## src/rtl/fib_seq_ctrl.sv

```systemverilog
`default_nettype none
// fib_seq_ctrl: seeds, advances and stops a Fibonacci term stream over valid/ready.
// Optional macro FIB_SEQ_OVF_STOP_EN: end the run instead of presenting a wrapped term.
module fib_seq_ctrl #(
  parameter int WIDTH = 5,
  parameter int CNT_W = 4
) (
  input  logic             clk,
  input  logic             reset,
  input  logic             start,
  input  logic [CNT_W-1:0] n_terms,
  output logic             busy,
  output logic [WIDTH-1:0] term,
  output logic [CNT_W-1:0] term_idx,
  output logic             term_valid,
  input  logic             term_ready,
  output logic             done,
  output logic             overflow
);

  typedef enum logic [1:0] {
    IDLE = 2'd0,
    EMIT = 2'd1,
    DONE = 2'd2
  } state_t;

  state_t           state, state_n;
  logic [WIDTH-1:0] cur, cur_n;
  logic [WIDTH-1:0] nxt, nxt_n;
  logic             nxt_ovf, nxt_ovf_n;
  logic [CNT_W-1:0] remain, remain_n;
  logic [CNT_W-1:0] idx_n;
  logic             ovf_n;
  logic [WIDTH:0]   sum;

  assign sum  = {1'b0, cur} + {1'b0, nxt};
  assign term = cur;

  always_comb begin
    state_n   = state;
    cur_n     = cur;
    nxt_n     = nxt;
    nxt_ovf_n = nxt_ovf;
    remain_n  = remain;
    idx_n     = term_idx;
    ovf_n     = overflow;
    unique case (state)
      IDLE: begin
        if (start) begin
          ovf_n = 1'b0;
          if (n_terms != '0) begin
            state_n   = EMIT;
            cur_n     = '0;
            nxt_n     = WIDTH'(1);
            nxt_ovf_n = 1'b0;
            idx_n     = '0;
            remain_n  = n_terms;
          end else begin
            state_n = DONE;
          end
        end
      end
      EMIT: begin
        if (term_ready) begin
          remain_n = remain - CNT_W'(1);
          // The last term ends the run before any advance, so no wrap is recorded for it.
          if (remain == CNT_W'(1)) begin
            state_n = DONE;
          end
`ifdef FIB_SEQ_OVF_STOP_EN
          else if (nxt_ovf) begin
            state_n = DONE;
            ovf_n   = 1'b1;
          end
`endif
          else begin
            cur_n     = nxt;
            nxt_n     = sum[WIDTH-1:0];
            nxt_ovf_n = sum[WIDTH] | nxt_ovf;
            idx_n     = term_idx + CNT_W'(1);
            if (nxt_ovf) ovf_n = 1'b1;
          end
        end
      end
      DONE: begin
        state_n = IDLE;
      end
      default: begin
        state_n = IDLE;
      end
    endcase
  end

  // Status outputs are decoded from the next state so every output comes from a flop.
  always_ff @(posedge clk or posedge reset) begin
    if (reset) begin
      state      <= IDLE;
      cur        <= '0;
      nxt        <= '0;
      nxt_ovf    <= 1'b0;
      remain     <= '0;
      term_idx   <= '0;
      overflow   <= 1'b0;
      busy       <= 1'b0;
      term_valid <= 1'b0;
      done       <= 1'b0;
    end else begin
      state      <= state_n;
      cur        <= cur_n;
      nxt        <= nxt_n;
      nxt_ovf    <= nxt_ovf_n;
      remain     <= remain_n;
      term_idx   <= idx_n;
      overflow   <= ovf_n;
      busy       <= (state_n != IDLE);
      term_valid <= (state_n == EMIT);
      done       <= (state_n == DONE);
    end
  end

endmodule
`default_nettype wire
```

## config.mk

```make
export PLATFORM = ihp-sg13g2
export DESIGN_NAME = fib_seq_ctrl
export DESIGN_NICKNAME = d
export VERILOG_FILES = /design/src/rtl/fib_seq_ctrl.sv
export SDC_FILE = /design/constraint.sdc
export NUM_CORES = 1
export LEC_CHECK = 0
export BUFFER_PORTS_ARGS = -buffer_cell sg13g2_buf_2
export CAP_MARGIN = 20
export CORE_MARGIN = 25
export CORE_UTILIZATION = 56
export DETAILED_ROUTE_END_ITERATION = 6
export GPL_TIMING_DRIVEN = 0
export PLACE_DENSITY_LB_ADDON = 0.25
export SETUP_SLACK_MARGIN = 0.05
export SYNTH_ARGS = -nofsm -noshare
export SYNTH_HDL_FRONTEND = slang
export SYNTH_SLANG_ARGS = --single-unit
```

## constraint.sdc

```tcl
create_clock -name clk -period 1.4 [get_ports clk]
set_input_delay 0.14 -clock clk [delete_from_list [all_inputs] [get_ports clk]]
set_output_delay 0.14 -clock clk [all_outputs]
set_load 0.02 [all_outputs]
```

==> impl_metrics.csv <==
group,metric,value,unit
clocking,root_buffer,"buf_2",
final_layout,fillers,175,
route,drtIter0Drc,73,
logic_synthesis,synth_compound_area_share,20.6,%
timing,fin_crit_sh,92.4,%
timing,rsz0062_at_grt,"true",
logic_synthesis,yosysWarnings,1,
route,ant_nets,0,
route,vias,1169,
timing,min_period,1290,ps
global_route,globalRouteOverflowTotal,0,
die,tapCellCount,0,
setup_path,critPathKind,"flop to flop",
logic_synthesis,synthTopCellsByArea,"dfrbpq_1 (48%), o21ai_1 (7.7%), a21o_1 (4.3%)",
final_layout,layout.area.seq,0.00113,sq mm
timing,finalMaxSlewViolations,0,
timing,setup_ws,107,ps
logic_synthesis,yosysUniqueCellTypes,29,
setup_path,startpoint_type,"flop",
route,dr_wl_metal4,201,um
route,remaining_drc_errors,0,
place,portBuffers,20,
timing,relSlewSlack,90.8,%
setup_path,worstPathMaxFanout,8,
die,initial_core_util,60.7,%
route,viasPerCell,6.09,
route,dr.pass1.iters,4,
clocking,cts_tree,"done",
logic_synthesis,syn_area,0.00234,sq mm
place,dp_hpwl,3.30,mm
timing,fin_skew,9.54,ps
die,fp-row-count,16,
logic_synthesis,synth_ff_type,"dfrbpq_1",
setup_path,critPathCaptureType,"flop",
power_and_ir_drop,ir_drop,0.00884,V
logic_synthesis,synth_xor_area_share,3.10,%
timing,tightest_slew,232,ps
clocking,clock_latency,200,ps
hold_path,min_from,"start",
logic_synthesis,ys_top_cells_by_count,"dfrbpq_1 (23), o21ai_1 (20), inv_1 (18)",
setup_path,cp.required,1480,ps
timing,hold_slack,153,ps
logic_synthesis,synth_area_per_cell,15.8,sq um
die,die_x,115,um
route,wl_per_cell,22.2,um
clocking,cts_buffer_depth,2,
final_layout,nets,201,
logic_synthesis,synth_most_common_cell,"dfrbpq_1",
final_layout,fin_util,71.3,%
final_layout,syn_to_final_growth,17.6,%
power_and_ir_drop,power,2.76,mW
final_layout,n_antenna_cell,0,
die,fp.dieH,115,um
hold_path,holdPathEnd,"busy",
logic_synthesis,ys_ff_latch,23,
global_route,antenna_found_initial,0,
setup_path,rr_worst_depth,9,
clocking,clkSinkCount,23,
clocking,cts_max_level,2,
final_layout,final_layout_size_suffix_gt1_share,24.0,%
status,outcome,"completed",
route,route.metal3.wl,1.73,mm
setup_path,reg2reg_slack,110,ps
logic_synthesis,yosysTopAreaCell,"dfrbpq_1",
logic_synthesis,synth_seq_area_share,48.1,%
clocking,cts_hold_buf,0,
timing,hold_violations,0,
logic_synthesis,synth-simple-area-share,18.5,%
global_route,grt_pass1_vias,1106,
clocking,cts.clk_slew.worst_paths,60,ps
setup_path,rr_startpoint,"done",
power_and_ir_drop,p_leak,88.3,nW
die,io_pins,21,
timing,setup_viol,0,
clocking,cts_buffers,5,
route,metal2_length,2.32,mm
route,drt-total-wl,4.25,mm
logic_synthesis,synth_cells,148,
place,dp_slack,-191,ps
global_route,grt_pass1_wl,6.80,mm
power_and_ir_drop,p_per_area,1000,mW/mm^2
die,core-area,0.00386,sq mm
logic_synthesis,synth_comb_area_leader,"compound AO/OA/AOI/OAI gates",
run,maxCapViolations,0,
hold_path,whs_path_depth,3,
global_route,grt_usage,4.79,%
timing,max_freq,773,MHz
setup_path,reg2reg_to,"nxt[2]",
logic_synthesis,synthesis.nets,156,
final_layout,multi_input_area,996,sq um
global_route,grt_max_degree,9,
logic_synthesis,synth_mux_area_share,0,%
place,gp_congestion,0.499,
timing,fanout_violations,0,
hold_path,holdCritPathClass,"input port to flop",
setup_path,crit_arrival,1370,ps
logic_synthesis,yosysTopAreaCellShare,48.1,%
die,die_area,0.0132,sq mm
==> worst max-delay path, stage by stage (launching register included) <==
cell and delay [ps]:
dfrbpq_1 190, buf_2 110, nand2b_1 100, buf_2 100
buf_2 120, nor3_2 120, buf_2 110, buf_4 110
a21o_1 110, a21o_1 100
==> worst max-delay path by stage <==
stage	to	slack [ps]	cells past startpoint	start
after floorplan	term_idx[1]	270	9	state[0]
after global placement	nxt[2]	200	6	done
after detailed placement	nxt[1]	-190	11	remain[0]
after CTS	nxt[2]	60	9	done
after global routing	nxt[1]	40	11	remain[0]
final	nxt[2]	110	9	done
==> per-stage QoR <==
step / TNS [ps] / cell area, sq um / cells
2_1_floorplan: 0 / 2340 / 148
3_3_place_gp: 0 / 2520 / 168
3_5_place_dp: -1460 / 2600 / 179
4_1_cts: 0 / 2700 / 187
5_1_grt: 0 / 2750 / 192
6_report: 0 / 2750 / 192
==> cells in the final DEF, fill, tap and decap left out, types with 3 or more instances in the layout <==
cell type  netlist  routed
buf_2            3      30
o21ai_1         20      20
inv_1           18      19
dfrbpq_1        23      19
buf_1            1      14
nor2_1          10      10
a22oi_1          9       9
a21oi_1          8       8
nand2_1          8       8
a21o_1           8       8
nand3_1          6       6
and2_1           5       5
xnor2_1          4       4
nor3_1           5       4
dfrbpq_2         0       4
nand2b_1         3       3
buf_4            1       3
==> report_power, final <==
group / internal [mW] / total [mW] / switching (mW)
sequential: 1.26 / 1.42 / 0.163
clock: 0.0736 / 0.205 / 0.132
combinational: 0.540 / 1.14 / 0.598
total: 1.87 / 2.76 / 0.893
==> routing by layer <==
metal | vias to the layer above | global-route usage [%] | part of all wire [%]
Metal1 | 617 | - | -
Metal2 | 509 | 12.7 | 55
Metal3 | 43 | 6.98 | 41
Metal4 | 0 | 0.258 | 4.7
Metal5 | - | 0 | 0
==> cell type report <==
type	instances	share of cell area, %
Sequential cell	23	41.2
Inverter	19	3.95
Timing Repair Buffer	38	12.6
Clock inverter	1	0.198
Multi-Input combinational cell	99	36.2
Buffer	7	4.28
Clock buffer	5	1.65
==> logic make-up after synthesis <==
family	Yosys count
buffers and inverters	26
and+or+nand+nor	47
AOI/OAI and AO/OA	47
xor gates and xnor gates	5
DFF	23
==> sequential cells by signal, summed over array words and instances (netlist names) <==
name / flops
busy: 1
nxt_ovf: 1
term: 5
overflow: 1
done: 1
state: 1
remain: 4
nxt: 5
term_idx: 4
==> what timing repair did <==
item	CTS	global route
endpoints found under the hold margin	0	0
endpoints found under the setup margin	13	8
gates resized for setup	10	4
pin swaps	2	2
setup buffers	2	5
(Power assumes the default switching activity.)
